==> src/rtl/lu_pipe.sv <==
// Registered WIDTH-bit logic unit: one of eight bitwise functions per transaction,
// optional accumulator operand, valid/ready on both sides, saturating delivery count.
module lu_pipe #(
  parameter int WIDTH = 4,
  parameter int CNT_W = 8
) (
  input  logic             clk,
  input  logic             reset,
  input  logic             in_valid,
  output logic             in_ready,
  input  logic [WIDTH-1:0] a,
  input  logic [WIDTH-1:0] b,
  input  logic [2:0]       op,
  input  logic             acc,
  input  logic             acc_clr,
  output logic             out_valid,
  input  logic             out_ready,
  output logic [WIDTH-1:0] s,
  output logic             zero,
  output logic [CNT_W-1:0] count
);

  logic [WIDTH-1:0] acc_q;
  logic [WIDTH-1:0] opa;
  logic [WIDTH-1:0] res;
  logic             accept;
  logic             deliver;

  assign in_ready = !out_valid || out_ready;
  assign accept   = in_valid && in_ready;
  assign deliver  = out_valid && out_ready;

  // acc_clr only matters when the accumulator is the selected operand
  always_comb begin
    opa = a;
    if (acc) opa = acc_clr ? '0 : acc_q;
  end

  always_comb begin
    res = '0;
    case (op)
      3'd0: res = ~(opa ^ b);
      3'd1: res = opa | b;
      3'd2: res = opa ^ b;
      3'd3: res = ~(opa | b);
      3'd4: res = opa & b;
      3'd5: res = ~(opa & b);
      3'd6: res = ~opa;
      3'd7: res = ~b;
      default: res = '0;
    endcase
  end

  always_ff @(posedge clk) begin
    if (reset) begin
      s         <= '0;
      zero      <= 1'b1;
      out_valid <= 1'b0;
      acc_q     <= '0;
    end else if (accept) begin
      s         <= res;
      zero      <= (res == '0);
      out_valid <= 1'b1;
      acc_q     <= res;
    end else if (deliver) begin
      out_valid <= 1'b0;
    end
  end

  always_ff @(posedge clk) begin
    if (reset) begin
      count <= '0;
    end else if (deliver && (count != {CNT_W{1'b1}})) begin
      count <= count + 1'b1;
    end
  end

endmodule
==> config.mk <==
export PLATFORM = asap7
export DESIGN_NAME = lu_pipe
export DESIGN_NICKNAME = d
export VERILOG_FILES = /design/src/rtl/lu_pipe.sv
export SDC_FILE = /design/constraint.sdc
export NUM_CORES = 1
export LEC_CHECK = 0
export BUFFER_PORTS_ARGS = -buffer_cell BUFx4_ASAP7_75t_R
export CORE_ASPECT_RATIO = 1.75
export CORE_MARGIN = 3
export CORE_UTILIZATION = 40
export CORNER = BC
export DETAILED_ROUTE_END_ITERATION = 16
export GPL_ROUTABILITY_DRIVEN = 0
export PLACE_DENSITY = 0.71
export SLEW_MARGIN = 20
export SYNTH_ARGS = -nofsm -noshare
export SYNTH_HDL_FRONTEND = slang
export SYNTH_SLANG_ARGS = --single-unit
==> constraint.sdc <==
# times in ps, capacitances in fF
create_clock -name clk -period 220 [get_ports clk]
set_clock_uncertainty 15 [all_clocks]
set_input_delay 55 -clock clk [delete_from_list [all_inputs] [get_ports clk]]
set_output_delay 55 -clock clk [all_outputs]
set_load 10 [all_outputs]
# ---- Word-level counts from Yosys, hierarchy flattened
# Cells that the tools add are included.
dict set report op_classes {
  n_addsub 1
  n_eq_ne 8
  mux 5
  n_bitwise 8
  reduce_logical 8
}
# operator count
set ops {}
lappend ops {{$pmux 4 s8} 1}
lappend ops {{$not 4->4} 5}
lappend ops {{$eq 3x3->1 const B} 4}
lappend ops {{$add 8x1->8 const B} 1}
lappend ops {{$mux 4} 2}
lappend ops {{$ne 8x8->1 const B} 1}
lappend ops {{$eq 3x2->1 const B} 2}
lappend ops {{$and 4x4->4} 1}
lappend ops {{$logic_not 4->1} 1}
lappend ops {{$or 4x4->4} 1}
lappend ops {{$xor 4x4->4} 1}
lappend ops {{$eq 3x1->1 const B} 1}
lappend ops {{$logic_and 1x1->1} 3}
lappend ops {{$logic_not 3->1} 1}
lappend ops {{$mux 1} 2}
lappend ops {{$reduce_bool 2->1} 1}
lappend ops {{$logic_not 1->1} 1}
lappend ops {{$logic_or 1x1->1} 1}
dict set report totals {
  register_bits 14
  input_bits 17
  output_inout_bits 15
  wordCells 34
}

# ---- Depth between registers and ports, before layout
# Gate-level depths: netlist of run 1.
dict set report depth {
  ltp_word 6
  mapped_depth 8
  ltp_nobuf 7
}

# ---- Worst setup path after synthesis of run 1
# Ideal clock, no wire load.
dict set report synth_timing {
  path_kind {input-to-reg}
  startpoint {in acc}
  endpoint {reg zero}
  setup_ps 15.2
  arrival_ps 206.2
  required_time_ps 189.8
  setup_slack_ps -16.3
  stages 8
  path_buffers 1
  cell_sequence {INVx3 > BUFx6f > OR3x2 > OA211x2 > OR4x1 > OA211x2 > NOR2x1 > AO31x2}
}
dict set report synth_between {
  elab_chain_cells 5
  word_cells_on_any_way 10
  classes_between {2 x mux; 7 x bitwise; 1 x reduce/logical}
}
# item line
set synth_rtl {}
lappend synth_rtl {{start: declaration} 14} ;# input logic acc,
lappend synth_rtl {{$mux 4 (*)} 36} ;# if (acc) opa = acc_clr ? '0 : acc_q;
lappend synth_rtl {{$and 4x4->4, or another cell as far along} {46, 47}}
lappend synth_rtl {{$not 4->4 (on tied branches)} {47, 42, 45}}
lappend synth_rtl {{$pmux 4 s8 (*)} 41} ;# case (op)
lappend synth_rtl {{$logic_not 4->1 (*)} 62} ;# zero <= (res == '0);
lappend synth_rtl {{end signal: assignment} 62}
lappend synth_rtl {{end: declaration} 19} ;# output logic zero,
# Every way passes the cells marked *; elsewhere a longest branch is shown, timed or not.
# A chain may end at the register's enable or synchronous reset.

# ---- Worst setup path in the final report of run 1
dict set report layout_timing {
  startpoint {reg count[3]}
  endpoint {reg count[2]}
}
dict set report layout_between {
  elab_chain_cells 2
}
# item line
set layout_rtl {}
lappend layout_rtl {{start: declaration} 20} ;# output logic [CNT_W-1:0] count
lappend layout_rtl {{start signal: assignment} 74} ;# count <= count + 1'b1;
lappend layout_rtl {{$ne 8x8->1} 73} ;# end else if (deliver && (count != {CNT_W{1'b1}})) begin
lappend layout_rtl {{$logic_and 1x1->1} 73}
# Every way passes these cells.

==> summary.txt, run 1 <==
Outcome
  – Outcome: complete, no violations

Routing
  – Final wirelength: 461 um
  – M2 Wirelength: 143 um
  – Drc violations: 0
  – M4 WL: 57 um
  – Detail Route Antenna Nets: 0
  – WL/cell: 1.746 um
  – Highest routed layer: M5
  – Vias: 1485
  – Initial DRC Count: 21
  – Vias per inst: 5.625
  – Iteration count of the initial detailed-routing pass: 4
  – DR WL M3: 250 um

Power
  – P_sw: 90.19 uW
  – Comb power frac: 43.0%
  – Internal power: 174.0 uW
  – Pwr Density: 11090 nW/um2
  – Switching Share: 34.13%
  – Sequential Power Share: 39.2%
  – Max IR drop VDD: 3.679 mV
  – Leak: 0.01599 uW
  – Clock share of power: 17.9%

Clocking
  – Htree depth: 1
  – Cts hold-fix bufs: 0
  – Clock transition at path regs: 17 ps
  – CTS Buf Count: 3
  – # Post-CTS Setup Buffers: 0
  – Clk sinks: 14
  – CTS tree: built
  – CTS root buffer: BUFx2
  – Skew-Pair Late Insertion Delay: 30 ps
  – Resized Gates After CTS: 0
  – Clk buf depth: 2

Placement
  – Port Buffers: 31
  – Detail Placement HPWL: 416 um
  – Placed cell areas: 23.61 um2

Cells and area
  – Fillers: 230
  – # diodes: 0
  – Register area: 4.082 um2
  – Multi-input logic area: 11.26 um2
  – Share of cells above drive strength 1: 45.59%
  – Final Cell Area: 23.82 um2
  – Final #Nets: 223
  – Commonest non-fill, non-tap cells in the layout: BUFx4, INVx1, BUFx3
  – Leading cell type in the layout, fill and taps excluded: BUFx4
  – Area growth syn-to-layout: 42.09%

Critical path
  – Worst path max stage delay: 40 ps
  – Arrival time at the worst endpoint: 220 ps
  – Critical path's top delay family: simple AND/OR/NAND/NOR gates
  – Startpoint class of the critical path: register
  – Crit path depth: 6
  – CP endpoint kind: register
  – CP Cell Sequence: OR4x1, OR5x1, NAND3x1, OR3x1, XNOR2x2, AND2x2
  – R2R depth: 6
  – Critical path buffers and inverters: 0
  – CP Class: register to register
  – Crit-path slowest cell: DFFHQNx1
  – Reg-to-reg critical path endpoint: count[2]$_SDFFE_PP0P_
  – Reg2Reg Launch Point: count[3]$_SDFFE_PP0P_
  – Reg2reg setup slack: 10 ps
  – CP Data Required Time: 230 ps
  – CP Max Fanout: 3

Synth
  – Synth cell types: 27
  – Synth Instances: 152
  – Synth Warn #: 1
  – Post-synthesis sequential area ratio: 24.35%
  – Synth Register Bits: 14
  – Post-Syn Area: 16.77 um2
  – Syn avg cell area: 0.1103 um2
  – Synthesized netlist net count: 169

STA
  – WHS: 21.32 ps
  – Setup TNS: 0 ps
  – Worst-margin pin slew: 43.85 ps
  – Final min period: 210.2 ps
  – Hold Fails Final Rpt: 0
  – Slew headroom: 86.30%
  – RSZ-0062 raised after global routing: no
  – Max Freq: 4758 MHz
  – Fin crit share: 95.54%
  – Max Slew Vio Count: 0
  – Setup-failing EPs final: 0

Floorplanning
  – Die Ht: 14.57 um
  – Die Area: 158.7 um2
  – Core footprint: 39.37 um2
  – Initial Utilization: 42.59%
  – Row count: 30
  – DIE WIDTH: 10.89 um
  – Ports: 32

Worst hold path
  – Hold crit path type: input pin to register
  – Hold EP: out_valid$_SDFFE_PP0P_
  – Worst hold stages: 2
  – HP Start: reset

Global route
  – GR Overflow Total: 0
  – First-pass GRT wire length: 741 um
  – Vias in the first global route: 1647
  – Largest net degree at the start of global routing: 11
  – GRT Total Usage: 3.585%

Run
  – Max-cap violations: 0
-- power groups by stage --
stage	Clock, uW	Sequential, uW	Combinational, uW
final	47.2	103	114
after global routing	50.1	104	118
after CTS	47.7	103	114
after detailed placement	0	107	114
after global placement	0	107	112
after floorplan	0	107	74.8
-- cells in the mapped netlist --
master	number	share of area, %
DFFHQNx1	14	24
XNOR2x2	3	2.9
AND4x1	2	1.2
OA21x2	4	2.4
OR4x1	3	1.8
OR3x2	2	1.2
OR2x2	4	2.1
OR5x1	2	1.4
AOI211x1	2	2.1
AO31x2	1	1.4
BUFx2	4	1.7
AO22x1	2	1.6
AOI21x1	4	2.8
AND2x2	8	4.2
OAI21x1	4	2.8
INVx1	23	6.0
AND3x1	9	4.7
INVx3	1	0.43
NOR3x1	1	0.96
NAND3x1	1	0.96
NAND2x1	15	7.8
BUFx6f	1	0.87
OR3x1	9	4.7
AO21x1	15	7.8
AO221x1	1	0.87
NOR2x1	5	2.6
OA211x2	12	8.3
-- metrics by stage --
stage | worst slack (ps) | instances | total power (uW) | utilization, %
detailed placement | -19.87 | 261 | 220.5 | 59.96
global route | 5.084 | 264 | 271.6 | 60.52
finish | 9.817 | 264 | 264.2 | 60.52
CTS | 9.897 | 264 | 265.1 | 60.52
floorplan | -9.568 | 152 | 181.6 | -
global placement | -18.62 | 261 | 219.2 | 59.96
-- cells by family (layout without fill, tap and decap cells) --
group / after synthesis / after routing / share of synthesized area [%]
compound gates: 45 / 45 / 30.09
xor+xnor: 3 / 3 / 2.870
flops: 14 / 14 / 24.35
simple gates: 61 / 61 / 33.65
buf+inv: 29 / 81 / 9.043
-- registers in the layout, indices dropped and copies added (netlist names) --
register,flops
count,8
acc_q,4
out_valid,1
zero,1
-- final cells by class --
cell class | instances | area share (%)
multi-input combinational | 109 | 47.25
timing repair buffer | 54 | 22.46
sequential | 14 | 17.14
clock buffer | 3 | 0.9180
tap | 60 | 7.344
inverter | 24 | 4.896
-- how the worst max path moves through the flow --
stage,endpoint,slack [ps],start
after global placement,zero$_SDFFE_PP1P_,-19,acc
final,count[2]$_SDFFE_PP0P_,10,count[3]$_SDFFE_PP0P_
after floorplan,zero$_SDFFE_PP1P_,-10,acc
after CTS,count[2]$_SDFFE_PP0P_,10,count[3]$_SDFFE_PP0P_
after detailed placement,zero$_SDFFE_PP1P_,-20,acc
after global routing,count[2]$_SDFFE_PP0P_,5,count[3]$_SDFFE_PP0P_
-- layer usage --
layer | up-vias | track usage, %
M5 | 0 | 0.8283
M3 | 54 | 8.319
M6 | 0 | 0
M2 | 786 | 5.508
M1 | 633 | -
M7 | - | 0
M4 | 12 | 2.600
No activity file was read; power rests on OpenSTA's default activity.
==> run 2: changes to the inputs <==
==> constraint.sdc (replaced) <==
# times in ps, capacitances in fF
create_clock -name clk -period 220 [get_ports clk]
set_clock_uncertainty 15 [all_clocks]
set_input_delay 44 -clock clk [delete_from_list [all_inputs] [get_ports clk]]
set_output_delay 44 -clock clk [all_outputs]
set_load 10 [all_outputs]
==> run 2 against run 1 <==
Count of clock-buffer cells in the layout stayed put. Critical path depth stayed put. First-iteration DRC count grew to 3.7 times the previous value. Flip-flop and latch count unchanged. Combinational power about the same. Non-clock buffer count is 1 higher. Die area is the same. Worst setup slack better by 1.2 ps. Clock power is essentially flat. Design area is 0.49% lower. Largest cell class unchanged.
==> summary.txt, run 2 (synthesis results as in run 1) <==
Outcome
  – Outcome: complete, no violations (unchanged)

STA
  – Setup TNS: 0 ps (unchanged)
  – Setup-failing EPs final: 0 (unchanged)
  – Final min period: 209.0 ps (was 210.2 ps)
  – Hold Fails Final Rpt: 0 (unchanged)
  – Max Slew Vio Count: 0 (unchanged)
  – Worst-margin pin slew: 42.72 ps (was 43.85 ps)
  – Max Freq: 4785 MHz (was 4758 MHz)
  – RSZ-0062 raised after global routing: no (unchanged)
  – Fin crit share: 95.00% (was 95.54%)
  – Slew headroom: 86.65% (was 86.30%)

Critical path
  – Startpoint class of the critical path: register (unchanged)
  – R2R depth: 6 (unchanged)
  – CP Max Fanout: 3 (unchanged)
  – Arrival time at the worst endpoint: 217 ps (was 220 ps)
  – Crit-path slowest cell: DFFHQNx1 (unchanged)
  – Worst path max stage delay: 40 ps (about the same)
  – Reg2Reg Launch Point: count[3]$_SDFFE_PP0P_ (unchanged)
  – CP Cell Sequence: OR4x1, OR5x1, NAND3x1, OR2x2, XNOR2x2, AND2x2 (was OR4x1, OR5x1, NAND3x1, OR3x1, XNOR2x2, AND2x2)
  – CP endpoint kind: register (unchanged)
  – CP Class: register to register (unchanged)
  – Reg-to-reg critical path endpoint: count[4]$_SDFFE_PP0P_ (was count[2]$_SDFFE_PP0P_)
  – Reg2reg setup slack: 11 ps (was 10 ps)
  – CP Data Required Time: 228 ps (was 230 ps)

Cells and area
  – Max reg flops: 8 (unchanged)
  – Non-filler instance count after layout: 265 (was 264)
  – # diodes: 0 (unchanged)
  – Share of cells above drive strength 1: 45.85% (was 45.59%)
  – Final #Nets: 224 (was 223)
  – Largest registers: count (8), acc_q (4) (unchanged)
  – Leading cell type in the layout, fill and taps excluded: BUFx4 (unchanged)
  – Commonest non-fill, non-tap cells in the layout: BUFx4, BUFx3, INVx1 (was BUFx4, INVx1, BUFx3)
  – Final Cell Area: 23.71 um2 (was 23.82 um2)
  – Area growth syn-to-layout: 41.39% (was 42.09%)
  – Most flops, register: count (unchanged)

Power
  – Leak: 0.01580 uW (was 0.01599 uW)
  – Pwr Density: 11080 nW/um2 (was 11090 nW/um2)
  – Max IR drop VDD: 4.569 mV (was 3.679 mV)
  – P_sw: 89.56 uW (was 90.19 uW)
  – Clock share of power: 18.0% (was 17.9%)
  – Comb power frac: 42.6% (was 43.0%)
  – Sequential Power Share: 39.4% (was 39.2%)
  – Total chip power: 262.6 uW (was 264.2 uW)
  – Switching Share: 34.11% (was 34.13%)
  – Internal power: 173.0 uW (was 174.0 uW)

Clocking
  – # Post-CTS Setup Buffers: 0 (unchanged)
  – Clock transition at path regs: 17 ps (about the same)
  – Cts hold-fix bufs: 0 (unchanged)
  – CTS Buf Count: 3 (unchanged)
  – CTS root buffer: BUFx2 (unchanged)
  – Skew-Pair Late Insertion Delay: 30 ps (about the same)
  – CTS tree: built (unchanged)
  – Clk buf depth: 2 (unchanged)
  – Htree depth: 1 (unchanged)
  – Resized Gates After CTS: 0 (unchanged)
  – Clk sinks: 14 (unchanged)

Floorplanning
  – Row count: 30 (unchanged)
  – Die Ht: 14.57 um (unchanged)
  – Initial Utilization: 42.59% (unchanged)
  – Die Area: 158.7 um2 (unchanged)
  – Ports: 32 (unchanged)
  – Core footprint: 39.37 um2 (unchanged)
  – DIE WIDTH: 10.89 um (unchanged)

Placement
  – Placed cell areas: 23.49 um2 (was 23.61 um2)
  – Inst Count DP: 262 (was 261)
  – Port Buffers: 31 (unchanged)
  – Detail Placement HPWL: 397 um (was 416 um)

Worst hold path
  – Hold crit path type: input pin to register (unchanged)
  – Worst hold stages: 2 (unchanged)
  – HP Start: reset (unchanged)
  – Hold EP: out_valid$_SDFFE_PP0P_ (unchanged)

Global route
  – GRT Total Usage: 3.432% (was 3.585%)
  – First-pass GRT wire length: 714 um (was 741 um)
  – Vias in the first global route: 1511 (was 1647)
  – Largest net degree at the start of global routing: 11 (unchanged)
  – GR Overflow Total: 0 (unchanged)

Routing
  – Initial DRC Count: 78 (was 21)
  – Vias per inst: 5.634 (was 5.625)
  – Drc violations: 0 (unchanged)
  – Vias: 1493 (was 1485)
  – WL/cell: 1.664 um (was 1.746 um)
  – Final wirelength: 441 um (was 461 um)
  – Iteration count of the initial detailed-routing pass: 3 (was 4)
  – Detail Route Antenna Nets: 0 (unchanged)

Run
  – Max-cap violations: 0 (unchanged)
==> run 2: changes by cell type in the layout (fill, tap and decap cells not counted) <==
cell	before	now
BUFx6f	3	1
OR2x6	1	0
BUFx3	20	23
OR2x2	3	4
==> run 2: worst max path at each step <==
stage	depth (start not counted)	end	startpoint	slack (ps)
6_report	6	count[4]$_SDFFE_PP0P_	count[3]$_SDFFE_PP0P_	11
5_1_grt	6	count[4]$_SDFFE_PP0P_	count[3]$_SDFFE_PP0P_	7
4_1_cts	6	count[4]$_SDFFE_PP0P_	count[3]$_SDFFE_PP0P_	12
3_5_place_dp	8	zero$_SDFFE_PP1P_	acc	-11
3_3_place_gp	8	zero$_SDFFE_PP1P_	acc	-9
2_1_floorplan	8	zero$_SDFFE_PP1P_	op[2]	0.02
==> run 2: power groups by stage <==
stage               Combinational [uW]  Clock, uW  Sequential, uW
finish                             112       47.2             103
global route                       117       50.3             104
global placement                   111          0             107
CTS                                112       48.3             103
floorplan                         73.3          0             107
detailed placement                 112          0             107
==> run 2: layer usage <==
layer,vias to the layer above,wire length [um],track usage [%]
M1,635,-,-
M2,787,145,5.633
M3,60,232,7.757
M4,11,51,2.278
M5,0,10,0.8534
M6,0,0,0
M7,-,0,0
==> run 2: metrics by stage <==
| step | hold slack (ps) | worst slack, ps | utilization (%) |
|---|---|---|---|
| after floorplan | 23.73 | 0.01614 | - |
| after global placement | 27.82 | -8.582 | 59.67 |
| after detailed placement | 28.47 | -10.79 | 59.67 |
| after CTS | 9.117 | 12.02 | 60.22 |
| after global routing | 9.002 | 7.135 | 60.22 |
| final | 10.02 | 11.00 | 60.22 |
==> run 2: critical path: cells and delay by family, from the launching register on <==
kind             cells  cell delay (ps)
AND/OR/NAND/NOR      5              125
flip-flops           1               40
XOR/XNOR             1               21
==> run 2: final cells by class <==
| cell class | instances | area (um2) |
|---|---|---|
| fillers | 229 | 15.66 |
| inverters | 24 | 1.166 |
| multi-input cells | 109 | 11.17 |
| clock buffers | 3 | 0.2187 |
| well taps | 60 | 1.750 |
| repair buffers | 55 | 5.322 |
| flip-flops and latches | 14 | 4.082 |
==> run 3: changes to the inputs <==
CORE_MARGIN = 2   (was 3)
==> run 3 against run 2 <==
Worst setup slack worse by 2.3 ps. Worst hold slack is essentially flat. Sequential share of layout area increased by 0.085 points. Via count down 1.1%. Critical path depth stayed put. Combinational power about the same. Cell count unchanged.
==> summary.txt, run 3 (synthesis results as in run 1) <==
Outcome
  – Outcome: complete, no violations (unchanged)

Floorplanning
  – Row count: 31 (was 30)
  – Die Area: 111.8 um2 (was 158.7 um2)
  – Die Ht: 12.57 um (was 14.57 um)
  – Initial Utilization: 41.68% (was 42.59%)
  – Core footprint: 40.23 um2 (was 39.37 um2)
  – Ports: 32 (unchanged)
  – DIE WIDTH: 8.894 um (was 10.89 um)

Worst hold path
  – Hold EP: out_valid$_SDFFE_PP0P_ (unchanged)
  – Worst hold stages: 2 (unchanged)
  – Hold crit path type: input pin to register (unchanged)
  – HP Start: reset (unchanged)

Cells and area
  – Area growth syn-to-layout: 40.70% (was 41.39%)
  – Leading cell type in the layout, fill and taps excluded: BUFx4 (unchanged)
  – Share of cells above drive strength 1: 45.32% (was 45.85%)
  – Max reg flops: 8 (unchanged)
  – Final #Nets: 222 (was 224)
  – Largest registers: count (8), acc_q (4) (unchanged)
  – Commonest non-fill, non-tap cells in the layout: BUFx4, INVx1, BUFx3 (was BUFx4, BUFx3, INVx1)
  – Most flops, register: count (unchanged)
  – # diodes: 0 (unchanged)

Global route
  – GRT Total Usage: 4.570% (was 3.432%)
  – GR Overflow Total: 0 (unchanged)
  – Largest net degree at the start of global routing: 11 (unchanged)
  – First-pass GRT wire length: 680 um (was 714 um)
  – Vias in the first global route: 1555 (was 1511)

STA
  – Setup TNS: 0 ps (unchanged)
  – Max Freq: 4733 MHz (was 4785 MHz)
  – Fin crit share: 96.03% (was 95.00%)
  – Hold Fails Final Rpt: 0 (unchanged)
  – Max Slew Vio Count: 0 (unchanged)
  – WHS: 10.04 ps (was 10.02 ps)
  – PnR worst setup slack: 8.729 ps (was 11.00 ps)
  – Setup-failing EPs final: 0 (unchanged)
  – Worst-margin pin slew: 43.40 ps (was 42.72 ps)
  – Final min period: 211.3 ps (was 209.0 ps)
  – Slew headroom: 86.44% (was 86.65%)
  – RSZ-0062 raised after global routing: no (unchanged)

Critical path
  – Startpoint class of the critical path: register (unchanged)
  – CP endpoint kind: register (unchanged)
  – Arrival time at the worst endpoint: 220 ps (was 217 ps)
  – CP Class: register to register (unchanged)
  – R2R depth: 6 (unchanged)
  – Reg2Reg Launch Point: count[3]$_SDFFE_PP0P_ (unchanged)
  – CP Data Required Time: 229 ps (was 228 ps)
  – CP Max Fanout: 3 (unchanged)
  – Reg2reg setup slack: 9 ps (was 11 ps)
  – Reg-to-reg critical path endpoint: count[4]$_SDFFE_PP0P_ (unchanged)

Clocking
  – Resized Gates After CTS: 0 (unchanged)
  – Clk buf depth: 2 (unchanged)
  – Skew-Pair Late Insertion Delay: 30 ps (about the same)
  – Clock transition at path regs: 17 ps (about the same)
  – # Post-CTS Setup Buffers: 0 (unchanged)
  – CTS tree: built (unchanged)
  – Htree depth: 1 (unchanged)
  – CTS Buf Count: 3 (unchanged)
  – CTS root buffer: BUFx2 (unchanged)
  – Clk sinks: 14 (unchanged)
  – Cts hold-fix bufs: 0 (unchanged)

Power
  – Pwr Density: 11070 nW/um2 (was 11080 nW/um2)
  – Leak: 0.01570 uW (was 0.01580 uW)
  – Total chip power: 261.2 uW (was 262.6 uW)
  – Max IR drop VDD: 3.753 mV (was 4.569 mV)

Routing
  – Drc violations: 0 (unchanged)
  – Final wirelength: 417 um (was 441 um)
  – Iteration count of the initial detailed-routing pass: 3 (unchanged)
  – Vias per inst: 5.574 (was 5.634)
  – Initial DRC Count: 35 (was 78)
  – Vias: 1477 (was 1493)
  – WL/cell: 1.574 um (was 1.664 um)
  – Detail Route Antenna Nets: 0 (unchanged)

Placement
  – Port Buffers: 31 (unchanged)
  – Detail Placement HPWL: 376.5 um (was 397 um)
  – Pre-CTS WS: -9.894 ps (was -10.79 ps)

Run
  – Max-cap violations: 0 (unchanged)
[run 3: changes by cell type in the layout (fill, tap and decap cells not counted), sizes merged]
cell	before	now
BUF	58	56
[run 3: routing by layer]
| layer | track usage [%] | wire length (um) |
|---|---|---|
| M3 | 10.94 | 233 |
| M4 | 1.908 | 39 |
| M7 | 0 | 0 |
| M5 | 1.587 | 16 |
| M6 | 0 | 0 |
| M2 | 7.313 | 127 |
[run 3: stage by stage]
stage                     cells  util [%]  instance area [um2]
final                       265     58.64                23.59
after global routing        265     58.64                23.59
after CTS                   265     58.64                23.59
after detailed placement    262     58.10                23.37
after global placement      262     58.10                23.37
after floorplan             152         -                16.85
[run 3: worst max-delay path: stages (launching register included)]
cell and delay (ps):
DFFHQNx1 40, OR4x1 34, OR5x1 37, NAND3x1 20, OR2x2 22, XNOR2x2 22, AND2x2 14
[run 3: report_power, final]
part	internal (uW)	switching (uW)	total, uW
Clock	18.5	28.9	47.4
Combinational	52.7	57.6	110
Sequential	101	2.91	104
Total	172	89.3	261
[run 3: area by class of cell]
class | instances | area [um2]
clock buffer | 3 | 0.2187
fill | 243 | 16.64
inverter | 24 | 1.166
multi-input combinational | 109 | 11.17
sequential | 14 | 4.082
tap | 62 | 1.808
timing repair buffer | 53 | 5.147
[run 3: worst max-delay path by stage]
| stage | start | endpoint | slack (ps) | cells after the start |
|---|---|---|---|---|
| 6_report | count[3]$_SDFFE_PP0P_ | count[4]$_SDFFE_PP0P_ | 9 | 6 |
| 5_1_grt | count[3]$_SDFFE_PP0P_ | count[4]$_SDFFE_PP0P_ | 6 | 6 |
| 4_1_cts | count[3]$_SDFFE_PP0P_ | count[4]$_SDFFE_PP0P_ | 10 | 6 |
| 3_5_place_dp | acc | zero$_SDFFE_PP1P_ | -10 | 8 |
| 3_3_place_gp | acc | zero$_SDFFE_PP1P_ | -9 | 8 |
| 2_1_floorplan | op[2] | zero$_SDFFE_PP1P_ | 0.02 | 8 |
